File: src/rtl/axi_config_regfile.sv
// axi_config_regfile
//   Control/status register bank behind the AXI config read/write adapters.
//   Reads are a zero-latency combinational mux on raddr; writes commit on
//   the rising clk edge where wr is high. Also holds sticky STATUS capture,
//   a registered interrupt and a saturating event counter.
//
//   Optional feature macro: AXI_CONFIG_REGFILE_TIMESTAMP_EN
//     defined   : offset 0x18 is a free-running, writable cycle counter
//     undefined : offset 0x18 reads 0, writes ignored, no counter flops
//
// Ports
//   clk        in   sole clock
//   rst_n      in   asynchronous active-low reset
//   rd         in   read strobe            raddr  in  read byte address
//   rdata      out  read data (comb.)      rvalid out equals rd (comb.)
//   wr         in   write strobe           waddr  in  write byte address
//   wdata      in   write data             wstrb  in  byte enables
//   status_in  in   per-bit set pulses into STATUS
//   event_in   in   EVCNT increment pulse
//   ctrl_out   out  CTRL register contents
//   user_out   out  USER registers, USER[0] in the LSBs
//   irq        out  registered |(STATUS & IRQ_EN)
module axi_config_regfile #(
  parameter int                    ADDR_WIDTH = 32,
  parameter int                    DATA_WIDTH = 32,
  parameter int                    STRB_WIDTH = DATA_WIDTH / 8,
  parameter logic [ADDR_WIDTH-1:0] BASE_ADDR  = '0,
  parameter logic [31:0]           ID_VALUE   = 32'h4346_4701,
  parameter int                    N_USER     = 4
) (
  input  logic                         clk,
  input  logic                         rst_n,
  input  logic                         rd,
  input  logic [ADDR_WIDTH-1:0]        raddr,
  output logic [DATA_WIDTH-1:0]        rdata,
  output logic                         rvalid,
  input  logic                         wr,
  input  logic [ADDR_WIDTH-1:0]        waddr,
  input  logic [DATA_WIDTH-1:0]        wdata,
  input  logic [STRB_WIDTH-1:0]        wstrb,
  input  logic [31:0]                  status_in,
  input  logic                         event_in,
  output logic [31:0]                  ctrl_out,
  output logic [32*N_USER-1:0]         user_out,
  output logic                         irq
);

  if (DATA_WIDTH != 32) begin : g_bad_width
    $error("axi_config_regfile: only DATA_WIDTH = 32 is supported");
  end
  if (N_USER < 1 || N_USER > 8) begin : g_bad_nuser
    $error("axi_config_regfile: N_USER must be in 1..8");
  end
  if (BASE_ADDR[7:0] != 8'h00) begin : g_bad_base
    $error("axi_config_regfile: BASE_ADDR[7:0] must be zero");
  end

  localparam logic [5:0] IDX_ID      = 6'd0;
  localparam logic [5:0] IDX_SCRATCH = 6'd1;
  localparam logic [5:0] IDX_CTRL    = 6'd2;
  localparam logic [5:0] IDX_STATUS  = 6'd3;
  localparam logic [5:0] IDX_IRQ_EN  = 6'd4;
  localparam logic [5:0] IDX_EVCNT   = 6'd5;
  localparam logic [5:0] IDX_TS      = 6'd6;
  localparam int         IDX_USER0   = 8;

  // Expand byte strobes into a bit mask.
  function automatic logic [DATA_WIDTH-1:0] strb_mask(input logic [STRB_WIDTH-1:0] s);
    logic [DATA_WIDTH-1:0] m;
    m = '0;
    for (int i = 0; i < STRB_WIDTH; i++) begin
      m[8*i +: 8] = {8{s[i]}};
    end
    return m;
  endfunction

  function automatic logic [DATA_WIDTH-1:0] merge(input logic [DATA_WIDTH-1:0] old_v,
                                                  input logic [DATA_WIDTH-1:0] new_v,
                                                  input logic [DATA_WIDTH-1:0] mask);
    return (old_v & ~mask) | (new_v & mask);
  endfunction

  logic [DATA_WIDTH-1:0] scratch_q, ctrl_q, status, irq_en_q, evcnt;
  logic [DATA_WIDTH-1:0] user_q [N_USER];
  logic [DATA_WIDTH-1:0] status_next, irq_en_next, wmask, ts_rd;

  logic       w_hit, r_hit, w_en;
  logic [5:0] w_idx, r_idx;
  logic       unused_addr_lsbs;

  assign w_hit = (waddr[ADDR_WIDTH-1:8] == BASE_ADDR[ADDR_WIDTH-1:8]);
  assign r_hit = (raddr[ADDR_WIDTH-1:8] == BASE_ADDR[ADDR_WIDTH-1:8]);
  assign w_idx = waddr[7:2];
  assign r_idx = raddr[7:2];
  assign unused_addr_lsbs = ^{waddr[1:0], raddr[1:0]};

  // An all-zero wstrb is a no-op everywhere, including the clear-on-write
  // side effects of STATUS and EVCNT.
  assign w_en  = wr && w_hit && (|wstrb);
  assign wmask = strb_mask(wstrb);

  // STATUS and IRQ_EN next values feed both their flops and irq, so irq
  // reflects the state being loaded this edge (one cycle after the cause).
  always_comb begin
    status_next = status | status_in;
    irq_en_next = irq_en_q;
    if (w_en && w_idx == IDX_STATUS) begin
      status_next = (status & ~(wdata & wmask)) | status_in;
    end
    if (w_en && w_idx == IDX_IRQ_EN) begin
      irq_en_next = merge(irq_en_q, wdata, wmask);
    end
  end

  always_ff @(posedge clk or negedge rst_n) begin
    if (!rst_n) begin
      scratch_q <= '0;
      ctrl_q    <= '0;
      status    <= '0;
      irq_en_q  <= '0;
      irq       <= 1'b0;
    end else begin
      if (w_en && w_idx == IDX_SCRATCH) scratch_q <= merge(scratch_q, wdata, wmask);
      if (w_en && w_idx == IDX_CTRL)    ctrl_q    <= merge(ctrl_q, wdata, wmask);
      status   <= status_next;
      irq_en_q <= irq_en_next;
      irq      <= |(status_next & irq_en_next);
    end
  end

  // Saturating event counter; a clearing write racing event_in loads 1.
  always_ff @(posedge clk or negedge rst_n) begin
    if (!rst_n) begin
      evcnt <= '0;
    end else if (w_en && w_idx == IDX_EVCNT) begin
      evcnt <= event_in ? DATA_WIDTH'(1) : '0;
    end else if (event_in && evcnt != '1) begin
      evcnt <= evcnt + DATA_WIDTH'(1);
    end
  end

  for (genvar k = 0; k < N_USER; k++) begin : g_user
    always_ff @(posedge clk or negedge rst_n) begin
      if (!rst_n) begin
        user_q[k] <= '0;
      end else if (w_en && w_idx == 6'(IDX_USER0 + k)) begin
        user_q[k] <= merge(user_q[k], wdata, wmask);
      end
    end
    assign user_out[32*k +: 32] = user_q[k];
  end

`ifdef AXI_CONFIG_REGFILE_TIMESTAMP_EN
  logic [DATA_WIDTH-1:0] ts_q, ts_inc;
  assign ts_inc = ts_q + DATA_WIDTH'(1);

  // Unwritten bytes keep counting, so they take the incremented value.
  always_ff @(posedge clk or negedge rst_n) begin
    if (!rst_n) begin
      ts_q <= '0;
    end else if (w_en && w_idx == IDX_TS) begin
      ts_q <= merge(ts_inc, wdata, wmask);
    end else begin
      ts_q <= ts_inc;
    end
  end
  assign ts_rd = ts_q;
`else
  assign ts_rd = '0;
`endif

  // Side-effect-free read mux: safe when rd is held across stalled beats.
  always_comb begin
    rdata = '0;
    if (r_hit) begin
      case (r_idx)
        IDX_ID:      rdata = ID_VALUE;
        IDX_SCRATCH: rdata = scratch_q;
        IDX_CTRL:    rdata = ctrl_q;
        IDX_STATUS:  rdata = status;
        IDX_IRQ_EN:  rdata = irq_en_q;
        IDX_EVCNT:   rdata = evcnt;
        IDX_TS:      rdata = ts_rd;
        default: begin
          for (int k = 0; k < N_USER; k++) begin
            if (r_idx == 6'(IDX_USER0 + k)) rdata = user_q[k];
          end
        end
      endcase
    end
  end

  assign rvalid   = rd;
  assign ctrl_out = ctrl_q;

endmodule

File: config.mk
export PLATFORM = asap7
export DESIGN_NAME = axi_config_regfile
export DESIGN_NICKNAME = d
export VERILOG_FILES = /design/src/rtl/axi_config_regfile.sv
export SDC_FILE = /design/constraint.sdc
export NUM_CORES = 1
export LEC_CHECK = 0
export BUFFER_PORTS_ARGS = -buffer_cell BUFx2_ASAP7_75t_R
export CAP_MARGIN = 20
export CORE_UTILIZATION = 30
export CORNER = TC
export DETAILED_ROUTE_END_ITERATION = 16
export GPL_TIMING_DRIVEN = 0
export MAX_ROUTING_LAYER = M5
export SETUP_SLACK_MARGIN = 20.0
export SYNTH_ARGS = -nofsm -noshare
export SYNTH_HDL_FRONTEND = slang
export SYNTH_SLANG_ARGS = --single-unit
export TNS_END_PERCENT = 20
File: constraint.sdc
# times in ps, capacitances in fF
create_clock -name clk -period 485 [get_ports clk]
set_input_delay 121.25 -clock clk [delete_from_list [all_inputs] [get_ports clk]]
set_output_delay 121.25 -clock clk [all_outputs]
set_load 3 [all_outputs]
File: asap7_excerpts/config.mk
# Some lines of asap7/config.mk
# The design's config.mk overrides what is set with ?=.
export DONT_USE_CELLS          = *x1p*_ASAP7* *xp*_ASAP7*
export DONT_USE_CELLS          += SDF* ICG*
export IO_PLACER_H             ?= M4
export IO_PLACER_V             ?= M5
export PLACE_DENSITY ?= 0.60
export MIN_ROUTING_LAYER       ?= M2
export MIN_CLK_ROUTING_LAYER   ?= M4
export MAX_ROUTING_LAYER       ?= M7
File: asap7_excerpts/tech.lef
# Some lines of asap7/lef/asap7_tech_1x_201209.lef
LAYER M2
  TYPE ROUTING ;
  DIRECTION HORIZONTAL ;
  WIDTH 0.018 ;
  PITCH 0.045 0.036 ;
END M2
LAYER M3
  TYPE ROUTING ;
  DIRECTION VERTICAL ;
  PITCH 0.036 ;
  WIDTH 0.018 ;
END M3
LAYER M4
  TYPE ROUTING ;
  DIRECTION HORIZONTAL ;
  PITCH 0.048 ;
  WIDTH 0.024 ;
END M4
LAYER M5
  TYPE ROUTING ;
  DIRECTION VERTICAL ;
  PITCH 0.048 ;
  WIDTH 0.024 ;
END M5
LAYER M6
  TYPE ROUTING ;
  DIRECTION HORIZONTAL ;
  PITCH 0.064 ;
  WIDTH 0.032 ;
END M6
LAYER M7
  TYPE ROUTING ;
  DIRECTION VERTICAL ;
  PITCH 0.064 ;
  WIDTH 0.032 ;
  TYPE ROUTING ;
  DIRECTION VERTICAL ;
END M7
# Some lines of asap7/lef/asap7sc7p5t_28_R_1x_220121a.lef
SITE asap7sc7p5t
  CLASS CORE ;
  SIZE 0.054 BY 0.270 ;
END asap7sc7p5t
File: asap7_excerpts/setRC.tcl
# Some lines of asap7/setRC.tcl
# Resistance in kohm and capacitance in fF, per um of wire. Final timing uses extracted values instead.
set_layer_rc -layer M2 -resistance 4.62311E-02 -capacitance 1.84542E-01
set_layer_rc -layer M3 -resistance 3.63251E-02 -capacitance 1.53955E-01
set_layer_rc -layer M4 -resistance 2.03083E-02 -capacitance 1.89434E-01
set_layer_rc -layer M5 -resistance 1.93005E-02 -capacitance 1.71593E-01
set_layer_rc -layer M6 -resistance 1.18619E-02 -capacitance 1.76146E-01
set_layer_rc -layer M7 -resistance 1.25311E-02 -capacitance 1.47030E-01
set_wire_rc -signal -resistance 3.23151E-02 -capacitance 1.73323E-01
set_wire_rc -clock -resistance 5.13971E-02 -capacitance 1.44549E-01
File: asap7_excerpts/cells.lib
/* Parts of the Liberty data used for synthesis and timing (excerpt, values as in the source). It
   holds, for a selection of cell families, the type with the most total area after synthesis of the
   first run. It also covers part of the worst setup path after layout of the first run. Delay
   tables are given for some arcs of that path, cut to the rows and columns near its slews and
   loads. Where several tables fit an arc's edges, the slowest sets its delay; tables that set no
   delay on this path are left out. Units and nominal conditions, the same in each file, are given
   once. Other cells, attributes and tables are omitted. */
/* asap7/lib/NLDM/asap7sc7p5t_AO_RVT_TT_nldm_211120.lib.gz */
library (asap7sc7p5t_AO_RVT_TT_nldm_211120) {
  delay_model : table_lookup;
  capacitive_load_unit (1,ff);
  leakage_power_unit : "1pW";
  time_unit : "1ps";
  voltage_unit : "1V";
  input_threshold_pct_fall : 50;
  input_threshold_pct_rise : 50;
  nom_temperature : 25;
  nom_voltage : 0.7;
  output_threshold_pct_fall : 50;
  output_threshold_pct_rise : 50;
  slew_lower_threshold_pct_fall : 10;
  slew_lower_threshold_pct_rise : 10;
  slew_upper_threshold_pct_fall : 90;
  slew_upper_threshold_pct_rise : 90;
  operating_conditions (PVT_0P7V_25C) {
    process : 1;
    temperature : 25;
    voltage : 0.7;
  }
  cell (AO21x1_ASAP7_75t_R) {
    area : 0.08748;
    leakage_power () {
      value : 121.333;
    }
    pin (Y) {
      direction : output;
      function : "(A1 * A2) + (B)";
      max_capacitance : 46.08;
    }
    pin (A1) {
      direction : input;
      capacitance : 0.556025;
      rise_capacitance : 0.556025;
      fall_capacitance : 0.547479;
    }
    pin (A2) {
      direction : input;
      capacitance : 0.57002;
      rise_capacitance : 0.57002;
      fall_capacitance : 0.56961;
    }
    pin (B) {
      direction : input;
      capacitance : 0.570737;
      rise_capacitance : 0.56451;
      fall_capacitance : 0.570737;
    }
  }
}
/* asap7/lib/NLDM/asap7sc7p5t_INVBUF_RVT_TT_nldm_220122.lib.gz */
library (asap7sc7p5t_INVBUF_RVT_TT_nldm_211120) {
  lu_table_template (delay_template_7x7_x1) {
    variable_1 : input_net_transition;
    variable_2 : total_output_net_capacitance;
  }
  cell (BUFx3_ASAP7_75t_R) {
    area : 0.08748;
    pin (Y) {
      direction : output;
      function : "A";
      max_capacitance : 92.16;
      timing () {
        related_pin : "A";
        timing_sense : positive_unate;
        timing_type : combinational;
        cell_rise (delay_template_7x7_x1) {
          index_1 ("10, 20");
          index_2 ("2.88, 5.76");
          values ( \
            "19.5031, 23.7218", \
            "22.7706, 26.961" \
          );
        }
      }
    }
    pin (A) {
      direction : input;
      capacitance : 0.62959;
      rise_capacitance : 0.62959;
      fall_capacitance : 0.629566;
    }
  }
  cell (INVx1_ASAP7_75t_R) {
    area : 0.04374;
    leakage_power () {
      value : 51.1588;
    }
    pin (Y) {
      direction : output;
      function : "!A";
      max_capacitance : 46.08;
      timing () {
        related_pin : "A";
        timing_sense : negative_unate;
        timing_type : combinational;
        cell_rise (delay_template_7x7_x1) {
          index_1 ("10, 20");
          index_2 ("0.72, 1.44");
          values ( \
            "8.69936, 11.6159", \
            "11.5932, 15.2686" \
          );
        }
      }
    }
    pin (A) {
      direction : input;
      capacitance : 0.619928;
      rise_capacitance : 0.619928;
      fall_capacitance : 0.619647;
    }
  }
}
/* asap7/lib/NLDM/asap7sc7p5t_OA_RVT_TT_nldm_211120.lib.gz */
library (asap7sc7p5t_OA_RVT_TT_nldm_211120) {
  lu_table_template (delay_template_7x7_x1) {
    variable_1 : input_net_transition;
    variable_2 : total_output_net_capacitance;
  }
  cell (OA21x2_ASAP7_75t_R) {
    area : 0.10206;
    leakage_power () {
      value : 177.822;
    }
    pin (Y) {
      direction : output;
      function : "(A1 * B) + (A2 * B)";
      max_capacitance : 92.16;
    }
    pin (A1) {
      direction : input;
      capacitance : 0.554684;
      rise_capacitance : 0.547145;
      fall_capacitance : 0.554684;
    }
    pin (A2) {
      direction : input;
      capacitance : 0.584891;
      rise_capacitance : 0.583924;
      fall_capacitance : 0.584891;
    }
    pin (B) {
      direction : input;
      capacitance : 0.572654;
      rise_capacitance : 0.572654;
      fall_capacitance : 0.565111;
    }
  }
  cell (OA222x2_ASAP7_75t_R) {
    area : 0.17496;
    pin (Y) {
      direction : output;
      function : "(A1 * B1 * C1) + (A1 * B1 * C2) + (A1 * B2 * C1) + (A1 * B2 * C2) + (A2 * B1 * C1) + (A2 * B1 * C2) + (A2 * B2 * C1) + (A2 * B2 * C2)";
      max_capacitance : 92.16;
      timing () {
        related_pin : "C1";
        timing_sense : positive_unate;
        timing_type : combinational;
        when : "(A1 * A2 * B1 * B2 * !C2)";
        cell_fall (delay_template_7x7_x1) {
          index_1 ("5, 10");
          index_2 ("1.44, 2.88");
          values ( \
            "31.5013, 35.271", \
            "32.96, 36.742" \
          );
        }
      }
    }
    pin (A1) {
      direction : input;
      capacitance : 0.589071;
      rise_capacitance : 0.588953;
      fall_capacitance : 0.589071;
    }
    pin (A2) {
      direction : input;
      capacitance : 0.54543;
      rise_capacitance : 0.538624;
      fall_capacitance : 0.54543;
    }
    pin (B1) {
      direction : input;
      capacitance : 0.544597;
      rise_capacitance : 0.544597;
      fall_capacitance : 0.538149;
    }
    pin (B2) {
      direction : input;
      capacitance : 0.498912;
      rise_capacitance : 0.497985;
      fall_capacitance : 0.498912;
    }
    pin (C1) {
      direction : input;
      capacitance : 0.548482;
      rise_capacitance : 0.548482;
      fall_capacitance : 0.541228;
    }
    pin (C2) {
      direction : input;
      capacitance : 0.515187;
      rise_capacitance : 0.515187;
      fall_capacitance : 0.514814;
    }
  }
}
/* asap7/lib/NLDM/asap7sc7p5t_SEQ_RVT_TT_nldm_220123.lib */
library (asap7sc7p5t_SEQ_RVT_TT_nldm_220123) {
  cell (DFFASRHQNx1_ASAP7_75t_R) {
    area : 0.37908;
    leakage_power () {
      value : 288.555;
    }
    pin (QN) {
      direction : output;
      function : "IQN";
      max_capacitance : 46.08;
    }
    pin (CLK) {
      direction : input;
      capacitance : 0.462899;
      rise_capacitance : 0.462899;
      fall_capacitance : 0.461096;
    }
    pin (D) {
      direction : input;
      capacitance : 0.561679;
      rise_capacitance : 0.561679;
      fall_capacitance : 0.558755;
    }
    pin (RESETN) {
      direction : input;
      capacitance : 0.73979;
      rise_capacitance : 0.73979;
      fall_capacitance : 0.737324;
    }
    pin (SETN) {
      direction : input;
      capacitance : 1.07945;
      rise_capacitance : 1.07724;
      fall_capacitance : 1.07945;
    }
    ff (IQN,IQNN) {
      clear : "!SETN";
      clocked_on : "CLK";
      next_state : "!D";
      preset : "!RESETN";
    }
  }
}
/* asap7/lib/NLDM/asap7sc7p5t_SIMPLE_RVT_TT_nldm_211120.lib.gz */
library (asap7sc7p5t_SIMPLE_RVT_TT_nldm_211120) {
  lu_table_template (delay_template_7x7_x1) {
    variable_1 : input_net_transition;
    variable_2 : total_output_net_capacitance;
  }
  cell (OR2x2_ASAP7_75t_R) {
    area : 0.08748;
    pin (Y) {
      direction : output;
      function : "(A) + (B)";
      max_capacitance : 92.16;
      timing () {
        related_pin : "A";
        timing_sense : positive_unate;
        timing_type : combinational;
        cell_fall (delay_template_7x7_x1) {
          index_1 ("10, 20, 40");
          index_2 ("1.44, 2.88, 5.76");
          values ( \
            "24.6665, 28.09, 33.7801", \
            "27.2694, 30.695, 36.3814", \
            "31.9169, 35.3714, 41.1203" \
          );
        }
      }
      timing () {
        related_pin : "B";
        timing_sense : positive_unate;
        timing_type : combinational;
        cell_fall (delay_template_7x7_x1) {
          index_1 ("5, 10, 20");
          index_2 ("2.88, 5.76, 11.52");
          values ( \
            "26.1801, 31.8515, 41.8772", \
            "27.5225, 33.2169, 43.2571", \
            "30.7461, 36.4453, 46.491" \
          );
        }
      }
    }
    pin (A) {
      direction : input;
      capacitance : 0.506717;
      rise_capacitance : 0.495458;
      fall_capacitance : 0.506717;
    }
    pin (B) {
      direction : input;
      capacitance : 0.520764;
      rise_capacitance : 0.520764;
      fall_capacitance : 0.519559;
    }
  }
  cell (OR3x1_ASAP7_75t_R) {
    area : 0.08748;
    pin (Y) {
      direction : output;
      function : "(A) + (B) + (C)";
      max_capacitance : 46.08;
      timing () {
        related_pin : "B";
        timing_sense : positive_unate;
        timing_type : combinational;
        cell_fall (delay_template_7x7_x1) {
          index_1 ("10, 20, 40");
          index_2 ("0.72, 1.44");
          values ( \
            "28.5706, 32.1562", \
            "30.9661, 34.5532", \
            "35.4464, 39.0772" \
          );
        }
      }
    }
    pin (A) {
      direction : input;
      capacitance : 0.591509;
      rise_capacitance : 0.591509;
      fall_capacitance : 0.589412;
    }
    pin (B) {
      direction : input;
      capacitance : 0.553062;
      rise_capacitance : 0.541743;
      fall_capacitance : 0.553062;
    }
    pin (C) {
      direction : input;
      capacitance : 0.553348;
      rise_capacitance : 0.540973;
      fall_capacitance : 0.553348;
    }
  }
}
# Word-level counts from Yosys, hierarchy flattened
# Index checks and enable logic that the tools add are counted.
dict set report word_totals {
  ff_bits 289
  latchBits 0
  ram_bits 0
  mem_bits_ro 0
  input_bits 137
  out_inout_bits 194
  word_cells 81
  mem_count 0
}
dict set report classes {
  add_sub_neg 1
  multipliers 0
  n_div 0
  n_lt_le_gt_ge 0
  n_eq_ne 20
  n_shift 0
  muxes 11
  n_bitwise 21
  n_reduce_logical 18
}
# operator count
set op_table {}
lappend op_table {{$and 32x32->32} 10}
lappend op_table {{$mux 32} 9}
lappend op_table {{$or 32x32->32} 9}
lappend op_table {{$pmux 32 s7} 1}
lappend op_table {{$not 32->32} 2}
lappend op_table {{$eq 6x4->1 const B} 8}
lappend op_table {{$logic_not 24->1} 2}
lappend op_table {{$add 32x1->32 const B} 1}
lappend op_table {{$ne 32x32->1 const B} 1}
lappend op_table {{$reduce_or 32->1} 1}
lappend op_table {{$eq 6x3->1 const B} 5}
lappend op_table {{$eq 6x2->1 const B} 4}
lappend op_table {{$eq 6x1->1 const B} 2}
lappend op_table {{$logic_and 1x1->1} 12}
lappend op_table {{$logic_not 6->1} 1}
lappend op_table {{$reduce_or 4->1} 1}
lappend op_table {{$reduce_bool 2->1} 1}
lappend op_table {{$mux 1} 1}

# Longest topological paths before layout
# Gate-level depths: netlist of the first run.
dict set report depth {
  ltp_word 7
  mapped_depth 10
  mapped_depth_nobuf 8
}

# Least setup slack after synthesis of the first run
# Ideal clock, no wire load.
dict set report synth_path {
  path_type {input to output}
  from {in raddr[2]}
  to {out rdata[27]}
  arrival_time_ps 361.9
  required_time_ps 363.8
  path_slack_ps 1.8
  stages 8
  n_path_buf 2
  cell_sequence {BUFx2 -> INVx1 -> NAND2x1 -> OR2x2 -> BUFx2 -> OA22x2 -> OA211x2 -> AOI211x1}
}
dict set report synth_via {
  elab_chain_len 7
  word_cells_on_any_way 17
  cone_classes {eq/ne (10); mux (6); reduce/logical (1)}
}
# item line_no
set synth_lines {}
lappend synth_lines {{start: declaration} 34} ;# input logic [ADDR_WIDTH-1:0] raddr,
lappend synth_lines {{$eq 6x4->1} 186} ;# if (r_idx == 6'(IDX_USER0 + k)) rdata = user_q[k];
lappend synth_lines {{$mux 32 (4 in a row)} 186}
lappend synth_lines {{$pmux 32 s7 (*)} 176} ;# case (r_idx)
lappend synth_lines {{$mux 32 (*)} 175} ;# if (r_hit) begin
lappend synth_lines {{end: declaration} 35} ;# output logic [DATA_WIDTH-1:0] rdata,
# Mark *: on every way between the ends. The rest lies on a longest branch, timed or not.

# Worst setup path after layout of the first run
dict set report layout_path {
  from {in raddr[5]}
  to {out rdata[3]}
}
# Same word-level chain as after synthesis.

# Cells and area after synthesis of the first run, for the excerpt's cell types
# cell count total_area_um2
set synth_cell_usage {}
lappend synth_cell_usage {DFFASRHQNx1 289 109.554}
lappend synth_cell_usage {AO21x1 237 20.733}
lappend synth_cell_usage {OA21x2 203 20.718}
lappend synth_cell_usage {INVx1 236 10.323}
lappend synth_cell_usage {OA222x2 30 5.249}
lappend synth_cell_usage {OR3x1 30 2.624}
lappend synth_cell_usage {OR2x2 20 1.750}
lappend synth_cell_usage {{types not in the excerpt (24)} 610 63.962}
lappend synth_cell_usage {total 1655 234.913}

# Cell delays on the worst setup path of the routed design of the first run
# Extracted parasitics: loads include the wires, and delays are computed at the effective capacitance, not at the whole load.
dict set report layout_launch {
  path_type {input to output}
  input_arrival_ps 121.2
}
# cell arc edge_in_out input_wire_delay_ps in_slew_ps output_load_fF cell_delay_ps
set layout_arcs {}
lappend layout_arcs {BUFx12f {A -> Y} {fall -> fall} 0.1 0.5 2.59 13.2}
lappend layout_arcs {OR3x2 {C -> Y} {fall -> fall} 0.3 6.5 6.79 46.5}
lappend layout_arcs {OR2x2 {A -> Y} {fall -> fall} 3.7 37.3 3.25 35.4}
lappend layout_arcs {OR2x2 {B -> Y} {fall -> fall} 0.2 18.0 3.52 31.2}
lappend layout_arcs {BUFx6f {A -> Y} {fall -> fall} 0.5 18.8 2.82 20.6}
lappend layout_arcs {OA222x2 {C1 -> Y} {fall -> fall} 0.6 8.4 0.49 30.0}
lappend layout_arcs {OA211x2 {B -> Y} {fall -> fall} 0.0 10.3 1.44 36.9}
lappend layout_arcs {OR3x1 {B -> Y} {fall -> fall} 0.3 15.4 1.25 32.4}
lappend layout_arcs {INVx1 {A -> Y} {fall -> rise} 0.2 16.2 0.85 11.1}
lappend layout_arcs {BUFx3 {A -> Y} {rise -> rise} 0.1 12.4 3.16 20.6}
dict set report layout_path_end {
  arrival_time_ps 405.3
  required_time_ps 363.7
  path_slack_ps -41.5
}

==> results.toml, run 1 <==
[outcome]
run_status = "finished, violations left"
failing_checks = "negative setup slack"

[routing]
post_drt_via_cell_ratio = 8.113
drt-initial-drc-count = 533
detailedRoute.firstPassIterationCount = 4
wl_m4_mm = 1.187
routed_wirelength_mm = 9.022
route.antenna.remaining_nets = 0
avgRoutedWirePerCell_microns = 3.539
dr_total_vias = 20680
m3_wirelength_mm = 4.222
drt-m2-wl_mm = 3.231
drc_errors = 0

[timing]
finalMaxSlewViolations = 0
relSlewSlack_pct = 35.69
setup_viol_count_final = 33
hold_violations = 0
final_critical_path_setup_slack_ps = -41.51
fin_crit_sh_pct = 108.6
max_freq_ghz = 1.899
rsz_0062_raised_after_global_routing = "true"
max_slew.worst_pin.slew_ps = 205.8
fin_skew_ps = 8.834
period_minus_slack_ps = 526.5

[setup_path]
worstRegToRegCells = 8
critPathArrivalTime_ps = 405
worstSetupPathType = "input pin to primary output"
cp-start-kind = "input pin"
reg2reg_to = "evcnt[27]"
regToRegSetupSlack_ps = -0.1
crit-reg2reg-launch = "evcnt[0]"
critical_path.endpoint_type = "primary output"
cp_max_fanout = 6
timing.critical_path.required_ps = 364

[cells_and_area]
post-route-cell-area_sq_um = 289.4
final_net_count = 2419
syn2layout_area_growth_pct = 23.19
antenna-diode-count = 0
final_layout_size_suffix_gt1_share_pct = 40.07

[floorplan]
floorplan.rows = 103
die_width_microns = 29.98
initial_core_util_pct = 30.26
die_area_sq_um = 898.9
fp.coreArea_sq_um = 776.4
chipHeight_microns = 29.98
top_level_ports = 331

[global_route]
first_global_vias = 17490
grt_use_total_pct = 15.06
grt.overflow.total = 0
grt_start_max_net_pins = 90
grt_first_pass_wirelength_mm = 12.25

[yosys]
synth_largest_area_cell = "DFFASRHQNx1_ASAP7_75t_R"
ys_seq_elements = 289
yosysWarnings = 1
synth_most_common_cell = "DFFASRHQNx1_ASAP7_75t_R"
synth_async_sr_flop_share_pct = 100.0
synth_seq_area_share_pct = 46.64
synth.distinct_cells = 31
post-synth-top-area-fraction_pct = 46.64
yosys_most_used_dff = "DFFASRHQNx1_ASAP7_75t_R"
synth_top_cells_by_area = "DFFASRHQNx1_ASAP7_75t_R, AO21x1_ASAP7_75t_R, OA21x2_ASAP7_75t_R"
syn_area_sq_um = 234.9
synthesis.area_per_instance_sq_um = 0.1419
number_of_instances_in_the_synthesized_netlist = 1655
synth_common_cells = "DFFASRHQNx1_ASAP7_75t_R, AO21x1_ASAP7_75t_R, INVx1_ASAP7_75t_R"

[placement]
post-place-ws_ps = -119.8
gp_congestion = 0.6940
detailed_place.area_sq_um = 278.2
place_hpwl_mm = 6.849
port_buffers = 298

[clock_tree]
cts.sink_count = 289
tritoncts = "done"
cts-buffers-inserted = 17
clock_path_buffers = 3
cts.clk_slew.worst_paths_ps = 17
insertion_delay_ps = 89
cts.root.buffer_cell = "BUFx8_ASAP7_75t_R"
h_tree_levels = 1

[job]
drv.max_cap_violation_count = 0

[power_and_ir_drop]
worst_case_vdd_ir_drop_uv = 2414
pwr_density_cell_nw_per_um2 = 4117
power.static_leakage_uw = 0.2552

[min_path]
worstHoldPathType = "input pin to asynchronous set/reset pin"
==> metal layers <==
| layer | GRT usage (%) | share of wire (%) | vias to the layer above |
|---|---|---|---|
| M1 | - | - | 6689 |
| M6 | - | 0 | 0 |
| M3 | 22.95 | 47 | 1932 |
| M4 | 3.565 | 13 | 236 |
| M7 | - | 0 | - |
| M2 | 27.20 | 36 | 11820 |
| M5 | 2.891 | 4.2 | 0 |
==> metrics by stage <==
stage | total power (uW) | std cells | setup TNS [ps] | utilization (%) | hold slack (ps)
5_1_grt | 1214 | 2549 | -1087 | 37.27 | 35.36
4_1_cts | 1186 | 2545 | -921.6 | 37.17 | 39.12
6_report | 1191 | 2549 | -946.1 | 37.27 | 37.56
3_3_place_gp | 656.7 | 2499 | -53491 | 35.65 | 58.95
3_5_place_dp | 658.1 | 2502 | -5108 | 35.83 | 60.32
2_1_floorplan | 598.7 | 1943 | 0 | - | 56.91
==> layout by cell type (no fill, tap or decap), types with 3 or more instances in the layout <==
cell	instances
AND2x2_ASAP7_75t_R	30
AND4x1_ASAP7_75t_R	8
INVx1_ASAP7_75t_R	232
AO22x1_ASAP7_75t_R	3
NOR2x1_ASAP7_75t_R	47
OA211x2_ASAP7_75t_R	45
OR4x1_ASAP7_75t_R	32
AO21x1_ASAP7_75t_R	237
OA31x2_ASAP7_75t_R	20
BUFx6f_ASAP7_75t_R	14
BUFx4f_ASAP7_75t_R	8
XOR2x2_ASAP7_75t_R	7
OR5x1_ASAP7_75t_R	13
BUFx24_ASAP7_75t_R	3
OA21x2_ASAP7_75t_R	203
AOI211x1_ASAP7_75t_R	3
OR3x2_ASAP7_75t_R	4
BUFx2_ASAP7_75t_R	368
NOR3x1_ASAP7_75t_R	3
OA22x2_ASAP7_75t_R	76
OA222x2_ASAP7_75t_R	30
NAND2x1_ASAP7_75t_R	94
AND3x1_ASAP7_75t_R	52
OR2x2_ASAP7_75t_R	19
BUFx3_ASAP7_75t_R	46
OR3x1_ASAP7_75t_R	26
DFFASRHQNx1_ASAP7_75t_R	289
BUFx16f_ASAP7_75t_R	14
BUFx8_ASAP7_75t_R	9
INVx3_ASAP7_75t_R	3
TIEHIx1_ASAP7_75t_R	289
BUFx12f_ASAP7_75t_R	5
BUFx10_ASAP7_75t_R	3
AOI21x1_ASAP7_75t_R	33
OAI21x1_ASAP7_75t_R	10
==> critical path, stage by stage <==
cell	delay [ps]
BUFx12f_ASAP7_75t_R	13
OR3x2_ASAP7_75t_R	46
OR2x2_ASAP7_75t_R	35
OR2x2_ASAP7_75t_R	31
BUFx6f_ASAP7_75t_R	21
OA222x2_ASAP7_75t_R	30
OA211x2_ASAP7_75t_R	37
OR3x1_ASAP7_75t_R	32
INVx1_ASAP7_75t_R	11
BUFx3_ASAP7_75t_R	21
==> cells by family (layout without fill, tap and decap cells) <==
family          count (synthesis)  after routing  share of synthesized area (%)
simple gates                  335            335                          13.00
compound gates                662            662                          31.38
xor+xnor                        9              9                         0.6144
buf+inv                       359            707                          8.354
other cells                     1            289                        0.01862
flops                         289            289                          46.64
==> state kept, by name (all words and copies together), names as in the netlist <==
name and count:
scratch_q 32, status 32, ctrl_out 32, irq 1, user_out 128, evcnt 32
irq_en_q 32
==> what timing repair did <==
item,CTS,global route
setup endpoints to repair,34,35
setup buffers,14,3
hold buffers,0,0
gates cloned,1,1
pin swaps,24,13
resized for setup,91,17
endpoints found under the hold margin,0,0
==> worst max path at each step <==
| stage | startpoint | to | slack (ps) |
|---|---|---|---|
| 2_1_floorplan | raddr[3] | rdata[25] | 16 |
| 3_3_place_gp | rst_n | user_out[25] | -199 |
| 3_5_place_dp | raddr[2] | rdata[11] | -120 |
| 4_1_cts | raddr[5] | rdata[28] | -39 |
| 5_1_grt | raddr[5] | rdata[28] | -45 |
| 6_report | raddr[5] | rdata[3] | -42 |
==> report_power, final <==
group | switching, uW | internal [uW] | total [uW]
clock network | 253 | 285 | 537
logic | 95.7 | 59.6 | 155
registers | 20.9 | 478 | 499
total | 369 | 822 | 1190
==> layout make-up <==
cell class	instances	area [sq um]
well taps	258	7.523
tie cells	289	12.64
clock inverters	1	0.08748
fillers	3871	487.0
plain buffers	123	10.70
multi-input cells	1006	106.0
inverters	236	10.42
repair buffers	320	25.78
clock buffers	27	6.648
flip-flops and latches	289	109.6
Note: power is estimated with default switching activity, not from simulation.
==> run 2: changes to the inputs <==
--- a/config.mk
+++ b/config.mk
@@ -10,7 +10,6 @@
 export CORE_UTILIZATION = 30
 export CORNER = TC
 export DETAILED_ROUTE_END_ITERATION = 16
-export GPL_TIMING_DRIVEN = 0
 export MAX_ROUTING_LAYER = M5
 export SETUP_SLACK_MARGIN = 20.0
 export SYNTH_ARGS = -nofsm -noshare
==> results.toml, run 2 (synthesis gave the netlist of run 1 again) <==
[timing]
finalMaxSlewViolations = 0
max_freq_ghz = 1.941
fin_skew_ps = 9.699
max_slew.worst_pin.slew_ps = 144.4
rsz_0062_raised_after_global_routing = "true"
setup_viol_count_final = 32
relSlewSlack_pct = 54.89
timing.setup.tns_ps = -610.5
hold_violations = 0
period_minus_slack_ps = 515.1
fin_crit_sh_pct = 106.2
final_critical_path_setup_slack_ps = -30.14

[cells_and_area]
most_common_cell_after_layout_fill_and_taps_aside = "BUFx2_ASAP7_75t_R"
final_layout_size_suffix_gt1_share_pct = 40.26
final_net_count = 2437
post-route-cell-area_sq_um = 293.3
syn2layout_area_growth_pct = 24.84
antenna-diode-count = 0
largest_register_ffs = 128
most-common-layout-cells = "BUFx2_ASAP7_75t_R, DFFASRHQNx1_ASAP7_75t_R, TIEHIx1_ASAP7_75t_R"

[setup_path]
reg2reg_to = "evcnt[27]"
timing.critical_path.required_ps = 364
regToRegSetupSlack_ps = 31
critical_path.endpoint_type = "primary output"
cp_max_fanout = 8
worstSetupPathType = "input pin to primary output"
critPathArrivalTime_ps = 394
crit-reg2reg-launch = "evcnt[1]"
worstRegToRegCells = 8
cp-start-kind = "input pin"
setup.worst_path.start = "raddr[6]"

[global_route]
first_global_vias = 17560
grt_start_max_net_pins = 84
grt_use_total_pct = 13.62
grt_first_pass_wirelength_mm = 11.40
grt.overflow.total = 0

[floorplan]
floorplan.rows = 103
top_level_ports = 331
chipHeight_microns = 29.98
initial_core_util_pct = 30.26
die_width_microns = 29.98
die_area_sq_um = 898.9
fp.coreArea_sq_um = 776.4

[clock_tree]
cts.clk_slew.worst_paths_ps = 16
cts.root.buffer_cell = "BUFx8_ASAP7_75t_R"
clock_path_buffers = 3
tritoncts = "done"
cts.sink_count = 289
hold_bufs_inserted_after_cts = 0
h_tree_levels = 1
cts-buffers-inserted = 18
insertion_delay_ps = 91

[min_path]
worstHoldPathType = "input pin to asynchronous set/reset pin"

[placement]
place_hpwl_mm = 6.245
port_buffers = 324
gp_congestion = 0.6711
detailed_place.area_sq_um = 283.5

[routing]
drt-initial-drc-count = 520
post_drt_via_cell_ratio = 7.644
route.antenna.remaining_nets = 0
detailedRoute.firstPassIterationCount = 4
drc_errors = 0
dr_total_vias = 19630
routed_wirelength_mm = 8.068
avgRoutedWirePerCell_microns = 3.142

[outcome]
failing_checks = "negative setup slack"
run_status = "finished, violations left"

[job]
drv.max_cap_violation_count = 0

[power_and_ir_drop]
worst_case_vdd_ir_drop_uv = 2335
totalPowerFinal_uw = 1211
power.static_leakage_uw = 0.2672
pwr_density_cell_nw_per_um2 = 4128
## run 2: cell types whose count changed in the layout (fill, tap and decap cells not counted), sizes merged
| cell | previous run | this run |
|---|---|---|
| INV | 237 | 240 |
| BUF | 470 | 485 |
| CKINVDC | 0 | 1 |
## run 2: worst max-delay path, stage by stage
cell and delay, ps:
BUFx12f_ASAP7_75t_R 13, OR3x2_ASAP7_75t_R 48, OR2x2_ASAP7_75t_R 36, OR3x1_ASAP7_75t_R 38
BUFx6f_ASAP7_75t_R 24, OA21x2_ASAP7_75t_R 24, OA211x2_ASAP7_75t_R 37, AOI21x1_ASAP7_75t_R 16
BUFx3_ASAP7_75t_R 24
## run 2: routing by layer
metal  GRT usage [%]  wire length (microns)  vias up
M6                 -                      0        0
M4             3.492                   1072      206
M7                 -                      0        -
M3             21.46                   3901     1587
M5             1.984                    244        0
M1                 -                      -     6726
M2             24.05                   2850    11110
## run 2: through the flow
step                      worst slack, ps  util [%]  cells  hold slack, ps
after floorplan                     15.59         -   1943           56.91
after global placement             -47.93     36.52   2532           58.73
after detailed placement           -46.41     36.52   2532           60.31
after CTS                          -27.16     37.75   2568           47.50
after global routing               -33.53     37.77   2568           41.90
final                              -30.14     37.77   2568           43.67
## run 2: final cells by class
type                       instances  area [sq um]
inverter                         236         10.37
timing repair buffer             460         39.86
sequential                       289         109.6
clock inverter                     5        0.7873
tie                              289         12.64
multi-input combinational       1006         106.0
clock buffer                      25         6.532
fill                            3851         483.1
tap                              258         7.523
## run 2: what timing repair did
| item | CTS | global route |
|---|---|---|
| setup buffers | 6 | 0 |
| hold endpoints to repair | 0 | 0 |
| pin swaps | 24 | 11 |
| endpoints found under the setup margin | 32 | 32 |
| gates resized for setup | 58 | 2 |
## run 2: report_power, final
group / leakage, uW / switching [uW] / internal (uW) / total, uW
sequential: 0.0467 / 19.2 / 478 / 497
clock: 0.0108 / 269 / 288 / 557
combinational: 0.210 / 94.8 / 61.9 / 157
## run 2: worst max path at each step
stage | end | slack [ps] | cells after the start
finish | rdata[22] | -30 | 9
global route | rdata[28] | -34 | 9
CTS | rdata[28] | -27 | 9
detailed placement | rdata[28] | -46 | 10
global placement | rdata[28] | -48 | 10
floorplan | rdata[25] | 16 | 8
==> run 3: changes to the inputs <==
--- a/config.mk
+++ b/config.mk
@@ -10,6 +10,7 @@
 export CORE_UTILIZATION = 30
 export CORNER = TC
 export DETAILED_ROUTE_END_ITERATION = 16
+export GPL_ROUTABILITY_DRIVEN = 0
 export MAX_ROUTING_LAYER = M5
 export SETUP_SLACK_MARGIN = 20.0
 export SYNTH_ARGS = -nofsm -noshare
==> constraint.sdc (replaced) <==
# times in ps, capacitances in fF
create_clock -name clk -period 520 [get_ports clk]
set_input_delay 130 -clock clk [delete_from_list [all_inputs] [get_ports clk]]
set_output_delay 130 -clock clk [all_outputs]
set_load 3 [all_outputs]
==> results.toml, run 3 (synthesis gave the netlist of run 1 again) <==
[outcome]
run_status = "finished, violations left"
failing_checks = "negative setup slack"

[cells_and_area]
most-common-layout-cells = "BUFx2_ASAP7_75t_R, DFFASRHQNx1_ASAP7_75t_R, TIEHIx1_ASAP7_75t_R"
syn2layout_area_growth_pct = 22.98
largest_register_ffs = 128
most_common_cell_after_layout_fill_and_taps_aside = "BUFx2_ASAP7_75t_R"
final_net_count = 2408
final_layout_size_suffix_gt1_share_pct = 39.52
antenna-diode-count = 0
post_layout_nonfiller_instances = 2538

[floorplan]
chipHeight_microns = 29.98
floorplan.rows = 103
initial_core_util_pct = 30.26
die_width_microns = 29.98
die_area_sq_um = 898.9
fp.coreArea_sq_um = 776.4
top_level_ports = 331

[timing]
final_critical_path_setup_slack_ps = -5.996
max_freq_ghz = 1.901
fin_crit_sh_pct = 101.2
final.hold.worst_slack_ps = 57.02
timing.setup.tns_ps = -30.81
setup_viol_count_final = 12
relSlewSlack_pct = 25.34
hold_violations = 0
finalMaxSlewViolations = 0
fin_skew_ps = 7.749
max_slew.worst_pin.slew_ps = 238.9
period_minus_slack_ps = 526.0
rsz_0062_raised_after_global_routing = "true"

[global_route]
grt_use_total_pct = 13.53
grt_first_pass_wirelength_mm = 11.30
grt.overflow.total = 0
grt_start_max_net_pins = 112
first_global_vias = 17390

[setup_path]
timing.critical_path.required_ps = 390
cp_max_fanout = 8
worstSetupPathType = "input pin to primary output"
critPathArrivalTime_ps = 396
cp-start-kind = "input pin"
regToRegSetupSlack_ps = 50
critical_path.endpoint_type = "primary output"

[routing]
drc_errors = 0
drt-initial-drc-count = 477
route.antenna.remaining_nets = 0
routed_wirelength_mm = 8.032
post_drt_via_cell_ratio = 7.697
dr_total_vias = 19540
detailedRoute.firstPassIterationCount = 4
avgRoutedWirePerCell_microns = 3.165

[clock_tree]
cts.sink_count = 289
cts-buffers-inserted = 17
tritoncts = "done"
clock_path_buffers = 3
hold_bufs_inserted_after_cts = 0
cts.root.buffer_cell = "BUFx8_ASAP7_75t_R"
cts.clk_slew.worst_paths_ps = 16
insertion_delay_ps = 88
h_tree_levels = 1

[placement]
place_hpwl_mm = 6.184
place.detailed.instances = 2508
port_buffers = 324

[power_and_ir_drop]
pwr_density_cell_nw_per_um2 = 3747
power.static_leakage_uw = 0.2577
worst_case_vdd_ir_drop_uv = 2128

[min_path]
worstHoldPathType = "input pin to asynchronous set/reset pin"

[job]
drv.max_cap_violation_count = 0
## run 3: cell types whose count changed in the layout (fill, tap and decap cells not counted), sizes merged
cell	change
BUF	-27
CKINVDC	-1
INV	-2
## run 3: metal layers
metal  wire length (microns)  vias up  global-route usage (%)  share of wire, %
M1                         -     6667                       -                 -
M2                      2934    11170                   24.06                37
M3                      3830     1478                   21.08                48
M4                       939      224                   3.000                12
M5                       327        0                   2.596               4.1
M6                         0        0                       -                 0
M7                         0        -                       -                 0
## run 3: critical path: stages
cell and delay (ps):
BUFx12f_ASAP7_75t_R 13, OR3x2_ASAP7_75t_R 46, OR2x2_ASAP7_75t_R 36, OR3x1_ASAP7_75t_R 37, BUFx6f_ASAP7_75t_R 24, OA21x2_ASAP7_75t_R 23, OA211x2_ASAP7_75t_R 36, AOI21x1_ASAP7_75t_R 16
BUFx3_ASAP7_75t_R 24
## run 3: path summary, 6_finish.rpt
path / startpoint / end / cells past startpoint
max in group asynchronous: rst_n / scratch_q[13] / 2
worst min-delay path: rst_n / user_out[108] / 1
min in group clk: irq_en_q[13] / irq_en_q[13] / 1
worst max-delay path: raddr[5] / rdata[22] / 9
worst max register to register: evcnt[1] / evcnt[27] / 8
worst min register to register: irq_en_q[13] / irq_en_q[13] / 1
## run 3: area by class of cell
| type | instances | area [sq um] |
|---|---|---|
| sequential | 289 | 109.6 |
| tie | 289 | 12.64 |
| timing repair buffer | 432 | 36.39 |
| fill | 3889 | 487.5 |
| tap | 258 | 7.523 |
| multi-input combinational | 1006 | 106.1 |
| inverter | 236 | 10.38 |
| clock inverter | 2 | 0.2041 |
| clock buffer | 26 | 6.109 |
## run 3: what timing repair did
| action | in CTS | in global routing |
|---|---|---|
| setup buffers | 2 | 0 |
| resized for setup | 52 | 6 |
| endpoints found under the setup margin | 32 | 32 |
| pin swaps | 38 | 21 |
| gates cloned | 0 | 0 |
## run 3: per-stage QoR
| stage | setup WS [ps] | utilization, % | power, uW | area [sq um] |
|---|---|---|---|---|
| 5_1_grt | -11.65 | 37.21 | 1109 | 288.9 |
| 6_report | -5.996 | 37.21 | 1082 | 288.9 |
| 2_1_floorplan | 32.76 | - | 558.4 | 247.5 |
| 4_1_cts | -5.582 | 37.16 | 1083 | 288.5 |
| 3_5_place_dp | -22.71 | 36.14 | 614.0 | 280.6 |
| 3_3_place_gp | -23.06 | 36.14 | 612.6 | 280.6 |
## run 3: power by group
group	internal [uW]	switching, uW
Clock	244	233
Sequential	446	18.6
Combinational	55.1	86.3
